This run uses the IHP SG13G2 PDK with a modified .lib file. The gates' delay, capacitance and power values were changed, so the results differ from those of the original IHP SG13G2. The other PDK files (.lef, .gds, wire RC) are unchanged.

===== config.mk =====
export PLATFORM = ihp-sg13g2
export DESIGN_NAME = tft_bus_arbiter_flat
export DESIGN_NICKNAME = d
export VERILOG_FILES = /design/src/rtl/tft_pkg.sv /design/src/rtl/tft_bus_arbiter_if.sv /design/src/rtl/tft_rr_picker.sv /design/src/rtl/tft_bus_arbiter.sv /design/src/flat_wrapper.sv
export SDC_FILE = /design/constraint.sdc
export NUM_CORES = 1
export LEC_CHECK = 0
export ABC_AREA = 1
export BUFFER_PORTS_ARGS = -buffer_cell sg13g2_buf_2
export CAP_MARGIN = 0
export CORE_ASPECT_RATIO = 0.6
export CORE_UTILIZATION = 50
export DETAILED_ROUTE_END_ITERATION = 8
export GPL_ROUTABILITY_DRIVEN = 1
export HOLD_SLACK_MARGIN = 0.05
export LIB_FILES = /design/modified/sg13g2_stdcell_typ_1p20V_25C.lib
export PLACE_DENSITY_LB_ADDON = 0.15
export SLEW_MARGIN = 20
export SYNTH_ARGS = -nofsm -noshare
export SYNTH_HDL_FRONTEND = slang
export SYNTH_SLANG_ARGS = --single-unit

===== constraint.sdc =====
create_clock -name clk -period 1.93 [get_ports clk]
set_input_delay 0.386 -clock clk [delete_from_list [all_inputs] [get_ports clk]]
set_output_delay 0.386 -clock clk [all_outputs]
set_load 0.02 [all_outputs]

===== src/rtl/tft_pkg.sv =====
// Shared TFT definitions: byte width, D/C select values and the bus arbiter state encoding.
// Used by the arbiter, tft_init and scene_exhibitor.
package tft_pkg;

   localparam int unsigned TFT_DATA_W = 8;

   localparam logic DC_CMD  = 1'b0;
   localparam logic DC_DATA = 1'b1;

   typedef enum logic [1:0] {
      ARB_IDLE,
      ARB_GRANT,
      ARB_DRAIN
   } arb_state_e;

   // Index width that stays legal for a single requester.
   function automatic int unsigned id_width(int unsigned n);
      return (n > 1) ? $clog2(n) : 1;
   endfunction

endpackage


===== src/rtl/tft_bus_arbiter_if.sv =====
// Requester-side and SPI-side signals of the TFT bus arbiter.
// The arbiter takes the slave view; the requesters/tft_spi side takes the master view.
interface tft_bus_arbiter_if #(
   parameter int unsigned N_REQ  = 4,
   parameter int unsigned DATA_W = tft_pkg::TFT_DATA_W
) ();
   import tft_pkg::*;

   localparam int unsigned ID_W = id_width(N_REQ);

   logic [N_REQ-1:0]        req;
   logic [N_REQ*DATA_W-1:0] req_data;
   logic [N_REQ-1:0]        req_dc;
   logic [N_REQ-1:0]        req_transmit;
   logic [N_REQ-1:0]        gnt;
   logic [N_REQ-1:0]        req_tft_busy;
   logic [DATA_W-1:0]       spi_data;
   logic                    spi_dc;
   logic                    spi_transmit;
   logic                    spi_busy;
   logic [ID_W-1:0]         owner_id;
   logic                    timeout;

   modport slave (
      input  req, req_data, req_dc, req_transmit, spi_busy,
      output gnt, req_tft_busy, spi_data, spi_dc, spi_transmit, owner_id, timeout
   );

   modport master (
      output req, req_data, req_dc, req_transmit, spi_busy,
      input  gnt, req_tft_busy, spi_data, spi_dc, spi_transmit, owner_id, timeout
   );

endinterface


===== src/rtl/tft_rr_picker.sv =====
// Combinational winner picker: fixed priority (lowest index) or round-robin starting
// after the last winner. Produces a one-hot winner, its index and a valid flag.
module tft_rr_picker import tft_pkg::*; #(
   parameter int unsigned N_REQ = 4,
   parameter int unsigned ID_W  = id_width(N_REQ)
) (
   input  logic [N_REQ-1:0] req,
   input  logic [ID_W-1:0]  last,
   input  logic             rr_mode,
   output logic [N_REQ-1:0] winner,
   output logic [ID_W-1:0]  winner_id,
   output logic             valid
);

   always_comb begin
      int unsigned j;
      j         = 0;
      winner    = '0;
      winner_id = '0;
      valid     = 1'b0;
      for (int unsigned k = 0; k < N_REQ; k++) begin
         j = rr_mode ? (32'(last) + 32'd1 + k) % N_REQ : k;
         if (!valid && req[ID_W'(j)]) begin
            valid     = 1'b1;
            winner_id = ID_W'(j);
         end
      end
      if (valid) winner[winner_id] = 1'b1;
   end

endmodule


===== src/rtl/tft_bus_arbiter.sv =====
// Shares one tft_spi transmitter among N_REQ sources: locks the bus for a whole burst,
// forwards the owner's strobes, and revokes stalled grants with a watchdog.
module tft_bus_arbiter import tft_pkg::*; #(
   parameter int unsigned N_REQ      = 4,
   parameter int unsigned DATA_W     = TFT_DATA_W,
   parameter int unsigned RR_MODE    = 0,
   parameter int unsigned IDLE_LIMIT = 4096
) (
   input logic              clk,
   input logic              rst,
   tft_bus_arbiter_if.slave bus
);

   localparam int unsigned ID_W  = id_width(N_REQ);
   localparam int unsigned CNT_W = (IDLE_LIMIT > 0) ? $clog2(IDLE_LIMIT + 1) : 1;
   localparam logic [CNT_W-1:0] LIMIT    = CNT_W'(IDLE_LIMIT);
   localparam logic [CNT_W-1:0] LIMIT_M1 = CNT_W'(IDLE_LIMIT - 1);

   arb_state_e        state;
   logic [N_REQ-1:0]  gnt_q;
   logic [ID_W-1:0]   owner_q;
   logic [ID_W-1:0]   last_q;
   logic [CNT_W-1:0]  idle_cnt;
   logic [DATA_W-1:0] data_q;
   logic              dc_q;
   logic              tx_q;
   logic              timeout_q;

   logic [N_REQ-1:0]  pick;
   logic [ID_W-1:0]   pick_id;
   logic              pick_valid;
   logic [N_REQ-1:0]  busy_vec;
   logic              own_req;
   logic              accept;

   tft_rr_picker #(
      .N_REQ (N_REQ),
      .ID_W  (ID_W)
   ) u_picker (
      .req       (bus.req),
      .last      (last_q),
      .rr_mode   (RR_MODE != 0),
      .winner    (pick),
      .winner_id (pick_id),
      .valid     (pick_valid)
   );

   // tx_q term covers the cycle before tft_spi raises busy, so the owner cannot double-strobe.
   assign busy_vec = ~gnt_q | {N_REQ{bus.spi_busy | tx_q}};
   assign own_req  = bus.req[owner_q];
   assign accept   = bus.req_transmit[owner_q] & ~busy_vec[owner_q];

   always_ff @(posedge clk) begin
      if (!rst) begin
         state     <= ARB_IDLE;
         gnt_q     <= '0;
         owner_q   <= '0;
         last_q    <= ID_W'(N_REQ - 1);
         idle_cnt  <= '0;
         data_q    <= '0;
         dc_q      <= 1'b0;
         tx_q      <= 1'b0;
         timeout_q <= 1'b0;
      end else begin
         tx_q      <= 1'b0;
         timeout_q <= 1'b0;
         case (state)
            ARB_IDLE: begin
               if (!bus.spi_busy && pick_valid) begin
                  gnt_q    <= pick;
                  owner_q  <= pick_id;
                  last_q   <= pick_id;
                  idle_cnt <= '0;
                  state    <= ARB_GRANT;
               end
            end
            ARB_GRANT: begin
               if (!own_req) begin
                  gnt_q <= '0;
                  state <= ARB_DRAIN;
               end else if (accept) begin
                  tx_q     <= 1'b1;
                  data_q   <= bus.req_data[owner_q*DATA_W +: DATA_W];
                  dc_q     <= bus.req_dc[owner_q];
                  idle_cnt <= '0;
               end else if (IDLE_LIMIT != 0) begin
                  if (idle_cnt == LIMIT_M1) begin
                     idle_cnt  <= LIMIT;
                     timeout_q <= 1'b1;
                     gnt_q     <= '0;
                     state     <= ARB_DRAIN;
                  end else if (idle_cnt != LIMIT) begin
                     idle_cnt <= idle_cnt + 1'b1;
                  end
               end
            end
            ARB_DRAIN: begin
               if (!bus.spi_busy && !tx_q) state <= ARB_IDLE;
            end
            default: state <= ARB_IDLE;
         endcase
      end
   end

   assign bus.gnt          = gnt_q;
   assign bus.req_tft_busy = busy_vec;
   assign bus.spi_data     = data_q;
   assign bus.spi_dc       = dc_q;
   assign bus.spi_transmit = tx_q;
   assign bus.owner_id     = owner_q;
   assign bus.timeout      = timeout_q;

endmodule

===== src/flat_wrapper.sv =====
// flat-port wrapper written by rule: the top's interface ports become plain ports
module tft_bus_arbiter_flat import tft_pkg::*;
#(
   parameter int unsigned N_REQ      = 4,
   parameter int unsigned DATA_W     = TFT_DATA_W,
   parameter int unsigned RR_MODE    = 0,
   parameter int unsigned IDLE_LIMIT = 4096
)
  (clk, rst, bus_req, bus_req_data, bus_req_dc, bus_req_transmit, bus_spi_busy, bus_gnt, bus_req_tft_busy, bus_spi_data, bus_spi_dc, bus_spi_transmit, bus_owner_id, bus_timeout);
  tft_bus_arbiter_if #(.N_REQ(N_REQ), .DATA_W(DATA_W)) bus_i ();
  input logic clk;
  input logic rst;
  input wire logic [$bits(bus_i.req)-1:0] bus_req;
  input wire logic [$bits(bus_i.req_data)-1:0] bus_req_data;
  input wire logic [$bits(bus_i.req_dc)-1:0] bus_req_dc;
  input wire logic [$bits(bus_i.req_transmit)-1:0] bus_req_transmit;
  input wire logic [$bits(bus_i.spi_busy)-1:0] bus_spi_busy;
  output wire logic [$bits(bus_i.gnt)-1:0] bus_gnt;
  output wire logic [$bits(bus_i.req_tft_busy)-1:0] bus_req_tft_busy;
  output wire logic [$bits(bus_i.spi_data)-1:0] bus_spi_data;
  output wire logic [$bits(bus_i.spi_dc)-1:0] bus_spi_dc;
  output wire logic [$bits(bus_i.spi_transmit)-1:0] bus_spi_transmit;
  output wire logic [$bits(bus_i.owner_id)-1:0] bus_owner_id;
  output wire logic [$bits(bus_i.timeout)-1:0] bus_timeout;
  assign bus_i.req = bus_req;
  assign bus_i.req_data = bus_req_data;
  assign bus_i.req_dc = bus_req_dc;
  assign bus_i.req_transmit = bus_req_transmit;
  assign bus_i.spi_busy = bus_spi_busy;
  assign bus_gnt = bus_i.gnt;
  assign bus_req_tft_busy = bus_i.req_tft_busy;
  assign bus_spi_data = bus_i.spi_data;
  assign bus_spi_dc = bus_i.spi_dc;
  assign bus_spi_transmit = bus_i.spi_transmit;
  assign bus_owner_id = bus_i.owner_id;
  assign bus_timeout = bus_i.timeout;
  tft_bus_arbiter #(.N_REQ(N_REQ), .DATA_W(DATA_W), .RR_MODE(RR_MODE), .IDLE_LIMIT(IDLE_LIMIT)) u_core (.clk(clk), .rst(rst), .bus(bus_i));
endmodule

===== ihp-sg13g2_excerpts/config.mk =====
# From ihp-sg13g2/config.mk (excerpt)
# The design's config.mk overrides what is set with ?=.
export DONT_USE_CELLS += \
sg13g2_lgcp_1 \
sg13g2_sighold \
sg13g2_slgcp_1 \
sg13g2_dfrbp_2
export IO_PLACER_V ?= Metal2
export IO_PLACER_H ?= Metal3
export MIN_ROUTING_LAYER    ?= Metal2
export MAX_ROUTING_LAYER    ?= Metal5

===== ihp-sg13g2_excerpts/tech.lef =====
# From ihp-sg13g2/lef/sg13g2_tech.lef (excerpt)
LAYER Metal1
  TYPE ROUTING ;
  DIRECTION HORIZONTAL ;
  PITCH 0.42 ;
  WIDTH 0.16 ;
END Metal1
LAYER Metal2
  TYPE ROUTING ;
  DIRECTION VERTICAL ;
  PITCH 0.48 ;
  WIDTH 0.20 ;
END Metal2
LAYER Metal3
  TYPE ROUTING ;
  DIRECTION HORIZONTAL ;
  PITCH 0.42 ;
  WIDTH 0.20 ;
END Metal3
LAYER Metal4
  TYPE ROUTING ;
  DIRECTION VERTICAL ;
  PITCH 0.48 ;
  WIDTH 0.20 ;
END Metal4
LAYER Metal5
  TYPE ROUTING ;
  DIRECTION HORIZONTAL ;
  PITCH 0.42 ;
  WIDTH 0.20 ;
END Metal5
# From ihp-sg13g2/lef/sg13g2_stdcell.lef (excerpt)
SITE CoreSite
  CLASS CORE ;
  SIZE 0.48 BY 3.78 ;
END CoreSite

===== ihp-sg13g2_excerpts/setRC.tcl =====
# From ihp-sg13g2/setRC.tcl (excerpt)
# kohm/um and pF/um, for estimates until the routed wires are extracted.
set_layer_rc -layer Metal2 -resistance 2.53519E-03 -capacitance 1.69121E-04
set_layer_rc -layer Metal3 -resistance 1.54329E-03 -capacitance 1.82832E-04
set_layer_rc -layer Metal4 -resistance 6.31424E-04 -capacitance 1.66454E-04
set_layer_rc -layer Metal5 -resistance 6.84051E-04 -capacitance 8.57431E-05
set_wire_rc -signal -resistance 2.07259E-03 -capacitance 1.73072E-04
set_wire_rc -clock -resistance 2.48603E-03 -capacitance 1.44812E-04

===== ihp-sg13g2_excerpts/modified/cells.lib =====
/* modified .lib (not the original values) */
/* An excerpt, not the whole library; the values are the modified ones that the flow read. It holds,
   for a selection of cell families, the type with the most total area after synthesis of the first
   run. Some cells of the worst setup path after layout of the first run are included. Delay tables
   are given for some arcs of that path, cut to the rows and columns near its slews and loads.
   Further tables are examples, with their first few index points only. Everything else is left out.
   */
/* /design/modified/sg13g2_stdcell_typ_1p20V_25C.lib (modified) */
library (sg13g2_stdcell_typ_1p20V_25C) {
  delay_model : table_lookup;
  capacitive_load_unit (1,pf);
  leakage_power_unit : "1pW";
  time_unit : "1ns";
  voltage_unit : "1V";
  nom_voltage : 1.2;
  power_lut_template (POWER_7x7ds1) {
    variable_1 : input_transition_time;
    variable_2 : total_output_net_capacitance;
  }
  lu_table_template (TIMING_DELAY_7x7ds1) {
    variable_1 : input_net_transition;
    variable_2 : total_output_net_capacitance;
  }
  power_lut_template (passive_POWER_7x1ds1) {
    variable_1 : input_transition_time;
  }
  cell (sg13g2_a21oi_1) {
    area : 9.072;
    cell_leakage_power : 153.399;
    pin (Y) {
      direction : "output";
      function : "!((A1*A2)+B1)";
      timing () {
        related_pin : "A2";
        timing_sense : negative_unate;
        timing_type : combinational;
        cell_rise (TIMING_DELAY_7x7ds1) {
          index_1 ("0.0186, 0.0966");
          index_2 ("0.001, 0.0234, 0.039");
          values ( \
            "0.0505499, 0.171535, 0.254654", \
            "0.0764745, 0.202066, 0.285315" \
          );
        }
      }
      internal_power () {
        related_pin : "B1";
        rise_power (POWER_7x7ds1) {
          index_1 ("0.0186, 0.0966");
          index_2 ("0.001, 0.0234, 0.039");
          values ( \
            "0.00284417, 0.00341164, 0.00335929", \
            "0.00276878, 0.00309601, 0.00315693" \
          );
        }
      }
    }
    pin (A1) {
      direction : "input";
      capacitance : 0.00280295;
    }
    pin (A2) {
      direction : "input";
      capacitance : 0.00283603;
    }
    pin (B1) {
      direction : "input";
      capacitance : 0.00267681;
    }
  }
  cell (sg13g2_and3_1) {
    area : 12.7008;
    cell_leakage_power : 171.595;
    pin (X) {
      direction : "output";
      function : "(A*B*C)";
      timing () {
        related_pin : "A";
        timing_sense : positive_unate;
        timing_type : combinational;
        cell_rise (TIMING_DELAY_7x7ds1) {
          index_1 ("0.0186, 0.0966, 0.174");
          index_2 ("0.001, 0.0234, 0.039");
          values ( \
            "0.0836074, 0.153922, 0.194808", \
            "0.113181, 0.183971, 0.225124", \
            "0.13471, 0.206927, 0.248101" \
          );
        }
      }
    }
    pin (A) {
      direction : "input";
      capacitance : 0.00286536;
    }
    pin (B) {
      direction : "input";
      capacitance : 0.00284128;
    }
    pin (C) {
      direction : "input";
      capacitance : 0.0028504;
    }
  }
  cell (sg13g2_buf_1) {
    area : 7.2576;
    cell_leakage_power : 111.42;
    pin (X) {
      direction : "output";
      function : "A";
      timing () {
        related_pin : "A";
        timing_sense : positive_unate;
        timing_type : combinational;
        cell_rise (TIMING_DELAY_7x7ds1) {
          index_1 ("0.0186, 0.0966");
          index_2 ("0.001, 0.0234, 0.039");
          values ( \
            "0.057653, 0.133765, 0.184314", \
            "0.0962502, 0.173104, 0.223735" \
          );
        }
      }
    }
    pin (A) {
      direction : "input";
      capacitance : 0.00230866;
    }
  }
  cell (sg13g2_dfrbpq_1) {
    area : 48.9888;
    cell_leakage_power : 735.143;
    pin (Q) {
      direction : "output";
      function : "IQ";
      timing () {
        related_pin : "CLK";
        timing_sense : non_unate;
        timing_type : rising_edge;
        cell_rise (TIMING_DELAY_7x7ds1) {
          index_1 ("0.0186, 0.0966");
          index_2 ("0.001, 0.0234, 0.039");
          values ( \
            "0.184448, 0.261436, 0.312549", \
            "0.228782, 0.306448, 0.357698" \
          );
        }
      }
    }
    pin (CLK) {
      direction : "input";
      capacitance : 0.00285277;
      internal_power () {
        rise_power (passive_POWER_7x1ds1) {
          index_1 ("0.0186, 0.0966");
          values ( \
            "0.0115991, 0.0111935" \
          );
        }
      }
    }
    pin (D) {
      direction : "input";
      capacitance : 0.00146221;
    }
    pin (RESET_B) {
      direction : "input";
      capacitance : 0.00523926;
    }
    ff (IQ,IQN) {
      clear : "RESET_B'";
      clocked_on : "CLK";
      next_state : "D";
    }
  }
  cell (sg13g2_inv_1) {
    area : 5.4432;
    cell_leakage_power : 80.6441;
    pin (Y) {
      direction : "output";
      function : "!(A)";
      timing () {
        related_pin : "A";
        timing_sense : negative_unate;
        timing_type : combinational;
        cell_rise (TIMING_DELAY_7x7ds1) {
          index_1 ("0.0186, 0.0966, 0.174");
          index_2 ("0.001, 0.0234");
          values ( \
            "0.0213873, 0.0882928", \
            "0.0414267, 0.132474", \
            "0.0514377, 0.167471" \
          );
        }
      }
      internal_power () {
        related_pin : "A";
        rise_power (POWER_7x7ds1) {
          index_1 ("0.0186, 0.0966");
          index_2 ("0.001, 0.0234");
          values ( \
            "0.00255086, 0.00328025", \
            "0.00255011, 0.00287423" \
          );
        }
      }
    }
    pin (A) {
      direction : "input";
      capacitance : 0.00335492;
    }
  }
  cell (sg13g2_mux2_1) {
    area : 18.144;
    cell_leakage_power : 248.802;
    pin (X) {
      direction : "output";
      function : "(!S*A0)+(S*A1)";
      timing () {
        related_pin : "A0";
        timing_sense : positive_unate;
        timing_type : combinational;
        cell_rise (TIMING_DELAY_7x7ds1) {
          index_1 ("0.0186, 0.0966, 0.174");
          index_2 ("0.001, 0.0234, 0.039");
          values ( \
            "0.0590995, 0.111927, 0.145133", \
            "0.0856657, 0.138743, 0.172021", \
            "0.103744, 0.157489, 0.190874" \
          );
        }
      }
    }
    pin (A0) {
      direction : "input";
      capacitance : 0.00325324;
    }
    pin (A1) {
      direction : "input";
      capacitance : 0.00337499;
    }
    pin (S) {
      direction : "input";
      capacitance : 0.00590886;
    }
  }
  cell (sg13g2_nand2_1) {
    area : 7.2576;
    cell_leakage_power : 131.618;
    pin (Y) {
      direction : "output";
      function : "!(A*B)";
    }
    pin (A) {
      direction : "input";
      capacitance : 0.00268391;
    }
    pin (B) {
      direction : "input";
      capacitance : 0.00276965;
    }
  }
  cell (sg13g2_nand2_2) {
    area : 10.8864;
    pin (Y) {
      direction : "output";
      function : "!(A*B)";
      timing () {
        related_pin : "A";
        timing_sense : negative_unate;
        timing_type : combinational;
        cell_rise (TIMING_DELAY_7x7ds1) {
          index_1 ("0.0186, 0.0966, 0.174");
          index_2 ("0.001, 0.0468");
          values ( \
            "0.0200359, 0.0849592", \
            "0.0381925, 0.126765", \
            "0.0469653, 0.159704" \
          );
        }
      }
      timing () {
        related_pin : "B";
        timing_sense : negative_unate;
        timing_type : combinational;
        cell_fall (TIMING_DELAY_7x7ds1) {
          index_1 ("0.0186, 0.0966");
          index_2 ("0.001, 0.0468");
          values ( \
            "0.032869, 0.130521", \
            "0.0562084, 0.16675" \
          );
        }
      }
    }
    pin (A) {
      direction : "input";
      capacitance : 0.00520021;
    }
    pin (B) {
      direction : "input";
      capacitance : 0.00531321;
    }
  }
  cell (sg13g2_nand3_1) {
    area : 9.072;
    pin (Y) {
      direction : "output";
      function : "!(A*B*C)";
      timing () {
        related_pin : "A";
        timing_sense : negative_unate;
        timing_type : combinational;
        cell_fall (TIMING_DELAY_7x7ds1) {
          index_1 ("0.0186, 0.0966");
          index_2 ("0.001, 0.0234");
          values ( \
            "0.043051, 0.176638", \
            "0.0680322, 0.212739" \
          );
        }
      }
    }
    pin (A) {
      direction : "input";
      capacitance : 0.00267819;
    }
    pin (B) {
      direction : "input";
      capacitance : 0.00279883;
    }
    pin (C) {
      direction : "input";
      capacitance : 0.00277063;
    }
  }
  cell (sg13g2_nor2b_2) {
    area : 12.7008;
    pin (Y) {
      direction : "output";
      function : "!(A+!B_N)";
      timing () {
        related_pin : "A";
        timing_sense : negative_unate;
        timing_type : combinational;
        cell_rise (TIMING_DELAY_7x7ds1) {
          index_1 ("0.0186, 0.0966, 0.174, 0.3294");
          index_2 ("0.001, 0.0468");
          values ( \
            "0.0313363, 0.170256", \
            "0.0523314, 0.206288", \
            "0.0629373, 0.240538", \
            "0.0776744, 0.299537" \
          );
        }
      }
    }
    pin (A) {
      direction : "input";
      capacitance : 0.0065224;
    }
    pin (B_N) {
      direction : "input";
      capacitance : 0.00308254;
    }
  }
  cell (sg13g2_nor3_1) {
    area : 9.072;
    cell_leakage_power : 153.085;
    pin (Y) {
      direction : "output";
      function : "!(A+B+C)";
    }
    pin (A) {
      direction : "input";
      capacitance : 0.00346263;
    }
    pin (B) {
      direction : "input";
      capacitance : 0.0034756;
    }
    pin (C) {
      direction : "input";
      capacitance : 0.00333357;
    }
  }
  cell (sg13g2_o21ai_1) {
    area : 9.072;
    cell_leakage_power : 144.37;
    pin (Y) {
      direction : "output";
      function : "!((A1+A2)*B1)";
      timing () {
        related_pin : "A1";
        timing_sense : negative_unate;
        timing_type : combinational;
        cell_rise (TIMING_DELAY_7x7ds1) {
          index_1 ("0.0186, 0.0966, 0.174");
          index_2 ("0.001, 0.0234, 0.039");
          values ( \
            "0.0728572, 0.243753, 0.360773", \
            "0.10393, 0.279075, 0.396402", \
            "0.124134, 0.309304, 0.427061" \
          );
        }
      }
    }
    pin (A1) {
      direction : "input";
      capacitance : 0.0032704;
    }
    pin (A2) {
      direction : "input";
      capacitance : 0.00324038;
    }
    pin (B1) {
      direction : "input";
      capacitance : 0.00311334;
    }
  }
  cell (sg13g2_or3_1) {
    area : 12.7008;
    cell_leakage_power : 243.846;
    pin (X) {
      direction : "output";
      function : "(A+B+C)";
      timing () {
        related_pin : "A";
        timing_sense : positive_unate;
        timing_type : combinational;
        cell_rise (TIMING_DELAY_7x7ds1) {
          index_1 ("0.0186, 0.0966, 0.174");
          index_2 ("0.001, 0.0234, 0.039");
          values ( \
            "0.0490629, 0.10047, 0.133689", \
            "0.0801359, 0.131843, 0.165032", \
            "0.101262, 0.153798, 0.186958" \
          );
        }
      }
    }
    pin (A) {
      direction : "input";
      capacitance : 0.00262017;
    }
    pin (B) {
      direction : "input";
      capacitance : 0.00255291;
    }
    pin (C) {
      direction : "input";
      capacitance : 0.00242711;
    }
  }
  cell (sg13g2_tiehi) {
    area : 7.2576;
    cell_leakage_power : 79.5506;
    pin (L_HI) {
      direction : "output";
      function : "1";
    }
  }
}

Results with the modified .lib:
Word-level counts from Yosys, hierarchy flattened
Index checks and enable logic that the tools add are counted.
- bits of input ports: 47
- bits in registers: 32
- muxes and demuxes: 37
- add/subtract/negate cells: 1
- bitwise gates (word level): 8
- shifts and indexed selects: 1
- equality and inequality tests: 10
- order comparisons: 3
- reduce and logical (&&, ||, !) cells: 20
- operators by type and width (operator ; number):
    $mux W13 ; 5
    $shiftx A32 B6 Y8 ; 1
    $pmux W13 S2 ; 1
    $mux W4 ; 5
    $mux W2 ; 7
    $add A13 B1 Y13 const B ; 1
    $eq A13 B12 Y1 const B ; 1
    $ne A13 B13 Y1 const B ; 1
    $mux W1 ; 12
    $reduce_and A4 Y1 ; 3
    $bmux W1 S2 ; 4
    $pmux W4 S2 ; 1
    $logic_and A1 B1 Y1 ; 6
    $lt A2 B3 Y1 const B ; 2
    $ne A2 B1 Y1 const B ; 3
    $ne A3 B3 Y1 const B ; 2
    $pmux W2 S3 ; 1
    $reduce_and A3 Y1 ; 2
    $logic_not A1 Y1 ; 5
    $ne A4 B1 Y1 const B ; 1
    $not A1 Y1 ; 4
    $not A4 Y4 ; 1
    $or A4 B4 Y4 ; 1
    $reduce_or A4 Y1 ; 1
    9 further kinds ; 9

Longest topological paths before layout
Gate-level depths: netlist of the first run.
- depth in word-level cells: 17
- mapped depth: 12

Modules after synthesis
From an unflattened synthesis of the first run, not the netlist that was laid out.
- cell total of the unflattened synthesis: 311
- area, all modules: 4134.6 um^2
- modules (own cells, without submodules) (module ; instances ; area an instance (um^2) ; cells each):
    tft_bus_arbiter ; 1 ; 3624.8 ; 250
    tft_rr_picker ; 1 ; 509.8 ; 61

Least setup slack after synthesis of the first run
No wires, ideal clock.
- path kind: in2reg
- start: input port bus_spi_busy
- end: register u_core.idle_cnt[12]
- required time: 1.782 ns
- path buffers: 1
- stages on the path: 12
- slack: 0.403 ns
- data arrival time: 1.379 ns
- path through: nor2_2 > nand4_1 > nand3_1 > nand2_1 > nor2b_1 > buf_4 > inv_1 > nand2_2 > inv_1 > a21oi_1 > nand2b_1 > a21oi_1
- longest elaborated chain between the ends: 9
- elaborated cells between the ends (all ways): 14
- ends and longest elaborated chain (item ; line ; RTL):
    from (decl) ; flat_wrapper.sv:17 ; input wire logic [$bits(bus_i.spi_busy)-1:0] bus_spi_busy;
    $or A1 B1 Y1 ; tft_bus_arbiter.sv:49 ; assign busy_vec = ~gnt_q | {N_REQ{bus.spi_busy | tx_q}};
    $or A4 B4 Y4 ; tft_bus_arbiter.sv:49 ;
    $bmux W1 S2 ; tft_bus_arbiter.sv:51 ; assign accept = bus.req_transmit[owner_q] & ~busy_vec[owner_q];
    $mux W1 (implied by the code) ; tft_bus_arbiter.sv:51 ;
    $not A1 Y1 ; tft_bus_arbiter.sv:51 ;
    $and A1 B1 Y1 ; tft_bus_arbiter.sv:51 ;
    $mux W13 ; tft_bus_arbiter.sv:81 ; end else if (accept) begin
    $mux W13 ; tft_bus_arbiter.sv:78 ; if (!own_req) begin
    $pmux W13 S2 ; tft_bus_arbiter.sv:67 ; case (state)
    to (signal assigned) ; tft_bus_arbiter.sv:93 ; idle_cnt <= idle_cnt + 1'b1;
    to (decl) ; tft_bus_arbiter.sv:23 ; logic [CNT_W-1:0] idle_cnt;
Several ways; a longest one is shown, not always the timed one. The select of a mux whose other input is x is not followed.
A chain may end at the register's enable or synchronous reset.

Final worst setup path of the first run
- start: register u_core.idle_cnt[1]
- end: register u_core.gnt_q[1], in the netlist u_core.bus.gnt[1]
- longest elaborated chain between the ends: 3
- ends and longest elaborated chain (item ; line ; RTL):
    $eq A13 B12 Y1 ; tft_bus_arbiter.sv:87 ; if (idle_cnt == LIMIT_M1) begin
    $ne A3 B3 Y1 (no line) ; n/a ;
    $reduce_and A4 Y1 (no line) ; n/a ;
    to (signal assigned) ; tft_bus_arbiter.sv:70 ; gnt_q <= pick;
    to (decl) ; tft_bus_arbiter.sv:20 ; logic [N_REQ-1:0] gnt_q;
No other way between the ends.

The excerpt's cells in the synthesized netlist of the first run
- cells by type (cell ; number ; area (um^2)):
    dfrbpq_1 ; 32 ; 1567.6
    a21oi_1 ; 48 ; 435.5
    inv_1 ; 37 ; 201.4
    o21ai_1 ; 20 ; 181.4
    nand2_1 ; 23 ; 166.9
    mux2_1 ; 9 ; 163.3
    nor3_1 ; 11 ; 99.8
    nand3_1 ; 7 ; 63.5
    buf_1 ; 7 ; 50.8
    nand2_2 ; 4 ; 43.5
    nor2b_2 ; 3 ; 38.1
    and3_1 ; 1 ; 12.7
    or3_1 ; 1 ; 12.7
    tiehi ; 1 ; 7.3
    types not in the excerpt (11) ; 50 ; 500.4
    all cells ; 254 ; 3545.0

Slew, load and delay along the final worst setup path of the first run
Loads are pin plus wire capacitance. Wire resistance can move a delay away from a plain table lookup.
- path kind: reg2reg
- launch clock arrival: 0.2507 ns
- arc by arc (cell ; pins ; transitions ; wire delay to the input (ns) ; input slew (ns) ; output load (pF) ; cell delay (ns)):
    dfrbpq_1 ; CLK -> Q ; rise -> rise ; 0.0000 ; 0.0393 ; 0.0128 ; 0.2367
    nand2_2 ; B -> Y ; rise -> fall ; 0.0001 ; 0.0715 ; 0.0183 ; 0.0887
    nor2b_2 ; A -> Y ; fall -> rise ; 0.0002 ; 0.0685 ; 0.0166 ; 0.0953
    nand4_1 ; A -> Y ; rise -> fall ; 0.0001 ; 0.0913 ; 0.0161 ; 0.2026
    nor2b_2 ; A -> Y ; fall -> rise ; 0.0002 ; 0.2035 ; 0.0160 ; 0.1265
    nand4_1 ; A -> Y ; rise -> fall ; 0.0001 ; 0.1086 ; 0.0149 ; 0.1991
    nor2b_2 ; A -> Y ; fall -> rise ; 0.0001 ; 0.1934 ; 0.0173 ; 0.1299
    nand4_1 ; A -> Y ; rise -> fall ; 0.0002 ; 0.1125 ; 0.0105 ; 0.1637
    nand2_2 ; A -> Y ; fall -> rise ; 0.0000 ; 0.1556 ; 0.0299 ; 0.1120
    nand3_1 ; A -> Y ; rise -> fall ; 0.0004 ; 0.0933 ; 0.0067 ; 0.1036
    a21oi_1 ; A2 -> Y ; fall -> rise ; 0.0001 ; 0.0928 ; 0.0071 ; 0.1092
- data arrival time: 1.8196 ns
- required time: 2.0363 ns
- slack: 0.2167 ns

Results with the modified .lib:
==> results by group, run 1 <==
GRT
  • Largest net degree at the start of global routing: 9
  • Global Route Usage Sum: 0.0803
  • Number of antenna violations at the first check in global routing: 0
  • Vias in the first global route: 2,163
  • Total grt overflow: 0
  • First-pass GRT wire length: 12.8 mm

Timing
  • Clock skew: about 0.0091 ns
  • Setup TNS Final: 0 ns
  • Hold Worst Slack: 0.354 ns
  • RSZ-0062 raised after global routing: false
  • Hold Violations, Final: 0
  • Slack of the critical path: 0.217 ns
  • Fmax: just under 600 MHz
  • Period utilisation layout: 0.888
  • Setup Viol. Count Final: 0
  • Worst-margin pin slew: approximately 0.22 ns
  • Max-fanout violation count: 0
  • Max-slew violations: 0
  • Worst slew margin: 0.911
  • Minimum clock period: 1.71 ns

CTS
  • Post-CTS Setup Inserts: 0
  • Post-CTS Hold Fix Bufs: 0
  • Post-cts gate resize count: 0
  • Clk buf depth: 2
  • CTS Sinks: 32
  • TritonCTS clock tree: done
  • Worst-skew pair later-pin latency: 0.26 ns
  • Total CTS buffers: 9
  • CTS clk-pin slew, worst paths: 0.05 ns
  • Root Driver: buf_4
  • H-tree depth: 3

Floorplan
  • CORE AREA: ~6500 um^2
  • Overall die height: 100 um
  • Site Rows: 16
  • Well tap count: 0
  • Die area: 14,400 um^2
  • Ports: 68
  • Die width: 144 um
  • Initial core utilization: 0.543

Detailed routing
  • Routed via count: ~2,000
  • Metal4 wire length: approximately 210 um
  • WL Metal2: 4.02 mm
  • Detailed-route DRC error count: 0
  • DR pass1 iterations: 4
  • Post-Route WL: approximately 8 mm
  • Metal3 WL: 3.78 mm
  • Top layer used by detailed routing: Metal4
  • Drt via density: around 5.5
  • Iteration-0 DRC Markers: 135
  • Routed length per placed instance: 21.9 um
  • Detail Route Antenna Nets: 0

Setup path
  • WS Path Type: reg -> reg
  • Critical Path AT: 1.82 ns
  • Cells on worst reg2reg path: 10
  • Endpoint class of the critical path: flip-flop
  • R2r endpoint: u_core.bus.gnt[1]
  • Worst setup SP type: flip-flop
  • Reg2reg setup slack: between 0.2 and 0.25 ns
  • Worst path required time: 2.04 ns
  • Reg2Reg Launch Point: u_core.idle_cnt[1]
  • CP Max Fanout: 7

Run
  • Max-cap viol count: 0

Yosys
  • Distinct cells, synth: 25
  • Mapped Cells: 254
  • Sequential-to-total area share from yosys stat: 0.442
  • Register bit total from synthesis: 32
  • Post-Syn Area: 3550 um^2
  • Syn Area/Cell: 14.0 um^2
  • Ys Warns: 1

Min path
  • Hold depth: 2
  • Type of the worst min-delay path: reg -> reg
  • Hold Startpoint: u_core.idle_cnt[2]
  • Hold Path End: u_core.idle_cnt[2]

Power and ir drop
  • P_leak: about 190 nW
  • Sequential power share: 0.635
  • P_sw: just over 0.3 mW
  • Sw Ratio: 0.197
  • VDD IR-drop max: 0.00410 V
  • Comb power frac: 0.155
  • PD cells: 340 nW/um^2
  • Cell internal pwr: 1.23 mW
  • Power share of the clock group: 0.210

Place
  • GPL Wtd Cong: between 0.5 and 0.6
  • Placed Area: 4380 um^2
  • Setup WS pre-CTS: 0.149 ns
  • DP HPWL: 6.61 mm
  • Cells after DPL: 356
  • IO buf count: 67

Layout
  • FF+latch area: 1570 um^2
  • Commonest cells after routing, fill and taps aside: buf_2 (67), a21oi_1 (48), inv_1 (37)
  • Area delta synth->final: 27.3%
  • NumNets Final: 414
  • Layout cell share with drive strength beyond 1: 0.233
  • Post-Layout Cell Count: roughly 370
  • Filler instances: 343
  • Area of the multi-input gates: 1670 um^2
  • Ant. Diodes: 0
  • Commonest non-fill, non-tap cell in the layout: buf_2
  • Cell area after layout: about 4500 um^2

Status
  • Status: completed
-- power groups by stage --
stage,combinational [mW],clock [mW],sequential (mW)
finish,0.238,0.322,0.975
global route,0.263,0.358,0.976
CTS,0.235,0.330,0.975
detailed placement,0.233,0,0.988
global placement,0.230,0,0.987
floorplan,0.152,0,0.993
-- worst max path at each step --
| stage | start | endpoint | slack, ns | cells past startpoint |
|---|---|---|---|---|
| after global routing | u_core.bus.owner_id[1] | u_core.idle_cnt[7] | 0.06 | 10 |
| after floorplan | bus_spi_busy | u_core.idle_cnt[12] | 0.40 | 12 |
| final | u_core.idle_cnt[1] | u_core.bus.gnt[1] | 0.22 | 10 |
| after detailed placement | bus_spi_busy | u_core.idle_cnt[5] | 0.15 | 11 |
| after CTS | u_core.idle_cnt[1] | u_core.bus.gnt[1] | 0.25 | 10 |
| after global placement | bus_req[2] | u_core.idle_cnt[1] | 0.26 | 11 |
-- per-stage QoR --
stage                util  power, mW
detailed placement  0.671       1.22
global placement    0.671       1.22
CTS                 0.691       1.54
floorplan               -       1.14
finish              0.691       1.54
global route        0.691       1.60
-- state kept, by name (all words and copies together) (netlist names) --
| name | flops |
|---|---|
| u_core.idle_cnt | 13 |
| u_core.bus.spi_data | 8 |
| u_core.bus.gnt | 4 |
| u_core.bus.owner_id | 2 |
| u_core.state | 2 |
| u_core.bus.spi_dc | 1 |
| u_core.bus.spi_transmit | 1 |
| u_core.bus.timeout | 1 |
-- routing by layer --
layer / track usage / vias up
Metal1: - / 1082
Metal4: 0.00200 / 0
Metal2: 0.187 / 891
Metal5: 0 / -
Metal3: 0.138 / 49
-- kinds of logic (layout without fill, tap and decap cells) --
kind of cell,Yosys count,after routing,share of synthesized area
AND/OR/NAND/NOR,86,86,0.217
AO/OA/AOI/OAI,79,79,0.209
buffers and inverters,47,127,0.0845
flip-flops,32,32,0.442
multiplexers,9,9,0.0461
other,1,32,0.00205
-- synthesized netlist by cell type --
master,instances,area share
buf_1,7,0.014
a221oi_1,1,0.0041
nor4_1,1,0.0031
buf_4,1,0.0041
nor2b_1,2,0.0051
nor2b_2,3,0.011
nor2_1,10,0.020
inv_1,37,0.057
buf_8,1,0.0067
o21ai_1,20,0.051
nand4_1,9,0.028
nor2_2,2,0.0061
nand3_1,7,0.018
nand2_1,23,0.047
and3_1,1,0.0036
nand2b_1,12,0.031
buf_2,1,0.0026
or3_1,1,0.0036
tiehi,1,0.0020
nor3_1,11,0.028
mux2_1,9,0.046
a21oi_1,48,0.12
dfrbpq_1,32,0.44
nand2_2,4,0.012
a22oi_1,10,0.031
-- area by class of cell --
type,instances,area share
multi-input combinational,174,0.370
timing repair buffer,81,0.157
clock buffer,9,0.0290
inverter,37,0.0446
sequential,32,0.347
tie,32,0.0515
-- worst max-delay path, stage by stage, from the launching register on --
cell and delay, ns:
dfrbpq_1 0.24, nand2_2 0.09, nor2b_2 0.10, nand4_1 0.20, nor2b_2 0.13, nand4_1 0.20
nor2b_2 0.13, nand4_1 0.16, nand2_2 0.11, nand3_1 0.10, a21oi_1 0.11
Note: power is estimated with default switching activity, not from simulation.
==> run 2: changes to the inputs <==
- CORE_UTILIZATION: 50 -> 35
Results with the modified .lib:
==> run 2 against run 1 <==
First-iteration DRC count is 40% lower. Total power is 0.23% lower. Sequential share of layout area is 0.35 points lower. Routed wire length is 3.2% higher. Cell count is 1.6% higher. Highest routed layer unchanged. Critical path depth stayed put. Register-to-register slack hardly changed. Global-route usage is 1.6 points lower. Maximum frequency is 0.31% higher. Clock power is 1% lower. Clock skew is 0.0042 ns lower. Combinational power hardly changed.
==> results by group, run 2 (synthesis results as in run 1) <==
Setup path
  • Crit path from: u_core.idle_cnt[1] (unchanged)
  • CP cell instances: nand2_2 -> nor2b_2 -> nand4_1 -> nor2b_2 -> nand4_1 -> nor2b_2 -> nand4_1 -> nand2_2 -> nand3_1 -> a21oi_1 (unchanged)
  • Reg2Reg Launch Point: u_core.idle_cnt[1] (unchanged)
  • Endpoint class of the critical path: flip-flop (unchanged)
  • Worst setup SP type: flip-flop (unchanged)
  • CP Max Fanout: 7 (unchanged)
  • WS Path Type: reg -> reg (unchanged)
  • Critical Path AT: 1.82 ns (about the same)
  • Worst path required time: 2.04 ns (about the same)
  • Critical Path Slowest Stage Cell: dfrbpq_1 (unchanged)
  • CP max stage delay: 0.25 ns (was 0.24 ns)

Detailed routing
  • Post-Route WL: 8.26 mm (was 8.00 mm)
  • DR pass1 iterations: 4 (unchanged)
  • Metal4 wire length: 76 um (was 211 um)
  • Detailed-route DRC error count: 0 (unchanged)
  • Metal3 WL: 3.94 mm (was 3.78 mm)
  • Routed via count: 1,987 (was 2,022)
  • Iteration-0 DRC Markers: 81 (was 135)
  • Detail Route Antenna Nets: 0 (unchanged)
  • Routed length per placed instance: 22.3 um (was 21.9 um)
  • Drt via density: 5.36 (was 5.54)
  • WL Metal2: 4.24 mm (was 4.02 mm)

Place
  • DP HPWL: 6.99 mm (was 6.61 mm)
  • Setup WS pre-CTS: 0.183 ns (was 0.149 ns)
  • GPL Wtd Cong: 0.532 (was 0.563)
  • IO buf count: 67 (unchanged)

CTS
  • TritonCTS clock tree: done (unchanged)
  • Root Driver: buf_4 (unchanged)
  • Clk buf depth: 2 (unchanged)
  • CTS clk-pin slew, worst paths: 0.04 ns (was 0.05 ns)
  • Total CTS buffers: 9 (unchanged)
  • Worst-skew pair later-pin latency: 0.26 ns (about the same)
  • H-tree depth: 3 (unchanged)
  • CTS Sinks: 32 (unchanged)
  • Post-cts gate resize count: 0 (unchanged)
  • Post-CTS Hold Fix Bufs: 0 (unchanged)

Floorplan
  • CORE AREA: 9800 um^2 (was 6530 um^2)
  • Initial core utilization: 0.362 (was 0.543)
  • Die area: 18,600 um^2 (was 14,400 um^2)
  • Overall die height: 113 um (was 100 um)
  • Ports: 68 (unchanged)
  • Site Rows: 20 (was 16)
  • Die width: 165 um (was 144 um)
  • Well tap count: 0 (unchanged)

Timing
  • Max-fanout violation count: 0 (unchanged)
  • Period utilisation layout: 0.885 (was 0.888)
  • Clock skew: 0.00496 ns (was 0.00914 ns)
  • Worst-margin pin slew: 0.229 ns (was 0.222 ns)
  • Setup TNS Final: 0 ns (unchanged)
  • Minimum clock period: 1.71 ns (about the same)
  • RSZ-0062 raised after global routing: false (unchanged)
  • Hold Violations, Final: 0 (unchanged)
  • Max-slew violations: 0 (unchanged)
  • Slack of the critical path: 0.222 ns (was 0.217 ns)
  • Setup Viol. Count Final: 0 (unchanged)
  • Worst slew margin: 0.909 (was 0.911)
  • Fmax: 585 MHz (was 584 MHz)

Min path
  • Hold Startpoint: u_core.idle_cnt[2] (unchanged)
  • Type of the worst min-delay path: reg -> reg (unchanged)

Layout
  • Layout cell share with drive strength beyond 1: 0.232 (was 0.233)
  • Filler instances: 628 (was 343)
  • NumNets Final: 420 (was 414)
  • Max reg flops: 13 (unchanged)
  • Top register by number of flip-flops: u_core.idle_cnt (unchanged)
  • Ant. Diodes: 0 (unchanged)
  • Commonest non-fill, non-tap cell in the layout: buf_2 (unchanged)
  • Commonest cells after routing, fill and taps aside: buf_2 (68), a21oi_1 (48), inv_1 (37) (was buf_2 (67), a21oi_1 (48), inv_1 (37))
  • Area delta synth->final: 28.6% (was 27.3%)

GRT
  • Largest net degree at the start of global routing: 9 (unchanged)
  • Number of antenna violations at the first check in global routing: 0 (unchanged)
  • Vias in the first global route: 2,142 (was 2,163)
  • Total grt overflow: 0 (unchanged)
  • Global Route Usage Sum: 0.0647 (was 0.0803)
  • First-pass GRT wire length: 13.3 mm (was 12.8 mm)

Power and ir drop
  • Power share of the clock group: 0.208 (was 0.210)
  • Final Power: 1.53 mW (was 1.54 mW)
  • P_sw: 0.297 mW (was 0.302 mW)
  • PD cells: 336 nW/um^2 (was 340 nW/um^2)
  • Cell internal pwr: 1.23 mW (about the same)
  • Sequential power share: 0.637 (was 0.635)
  • VDD IR-drop max: 0.00641 V (was 0.00410 V)
  • Sw Ratio: 0.194 (was 0.197)
  • P_leak: 462 nW (was 195 nW)
  • Comb power frac: 0.155 (about the same)

Status
  • Status: completed (unchanged)

Run
  • Max-cap viol count: 0 (unchanged)
==> run 2: worst paths after layout <==
kind,endpoint,slack [ns],depth (start not counted)
setup / recovery,u_core.bus.gnt[2],0.22,10
hold / removal,u_core.idle_cnt[2],0.36,2
hold reg to reg,u_core.idle_cnt[2],0.36,2
setup reg to reg,u_core.bus.gnt[2],0.22,10
==> run 2: critical path: cells and delay by family (launching register included) <==
kind,cells,cell delay [ns]
DFF,1,0.25
AOI/OAI and AO/OA,1,0.10
and+or+nand+nor,9,1.22
==> run 2: final cells by class <==
type | count | area [um^2] | area share
multi-input combinational | 174 | 1670 | 0.367
inverter | 37 | 201 | 0.0442
tie | 32 | 232 | 0.0510
clock buffer | 9 | 131 | 0.0287
timing repair buffer | 87 | 755 | 0.166
sequential | 32 | 1570 | 0.344
==> run 2: layer usage <==
layer   vias to the layer above  global-route usage  share of wire
Metal1                     1099                   -              -
Metal2                      872               0.150           0.51
Metal3                       16               0.112           0.48
Metal4                        0                   0         0.0092
Metal5                        -                   0              0
==> run 2: timing repair <==
item / in CTS / in global routing
setup buffers: 0 / 2
endpoints found under the hold margin: 0 / 0
endpoints found under the setup margin: 0 / 2
==> run 2: power by group through the flow <==
stage	combinational, mW	sequential (mW)	clock (mW)
global route	0.265	0.977	0.362
detailed placement	0.235	0.988	0
finish	0.238	0.976	0.318
floorplan	0.152	0.993	0
global placement	0.238	0.988	0
CTS	0.237	0.976	0.334
==> run 2: through the flow <==
step | hold WS [ns] | cell area [um^2] | std cells | utilization
detailed placement | 0.347 | 4410 | 360 | 0.450
finish | 0.362 | 4560 | 371 | 0.465
floorplan | 0.318 | 3770 | 285 | -
global placement | 0.341 | 4410 | 360 | 0.450
CTS | 0.362 | 4540 | 369 | 0.464
global route | 0.377 | 4560 | 371 | 0.465
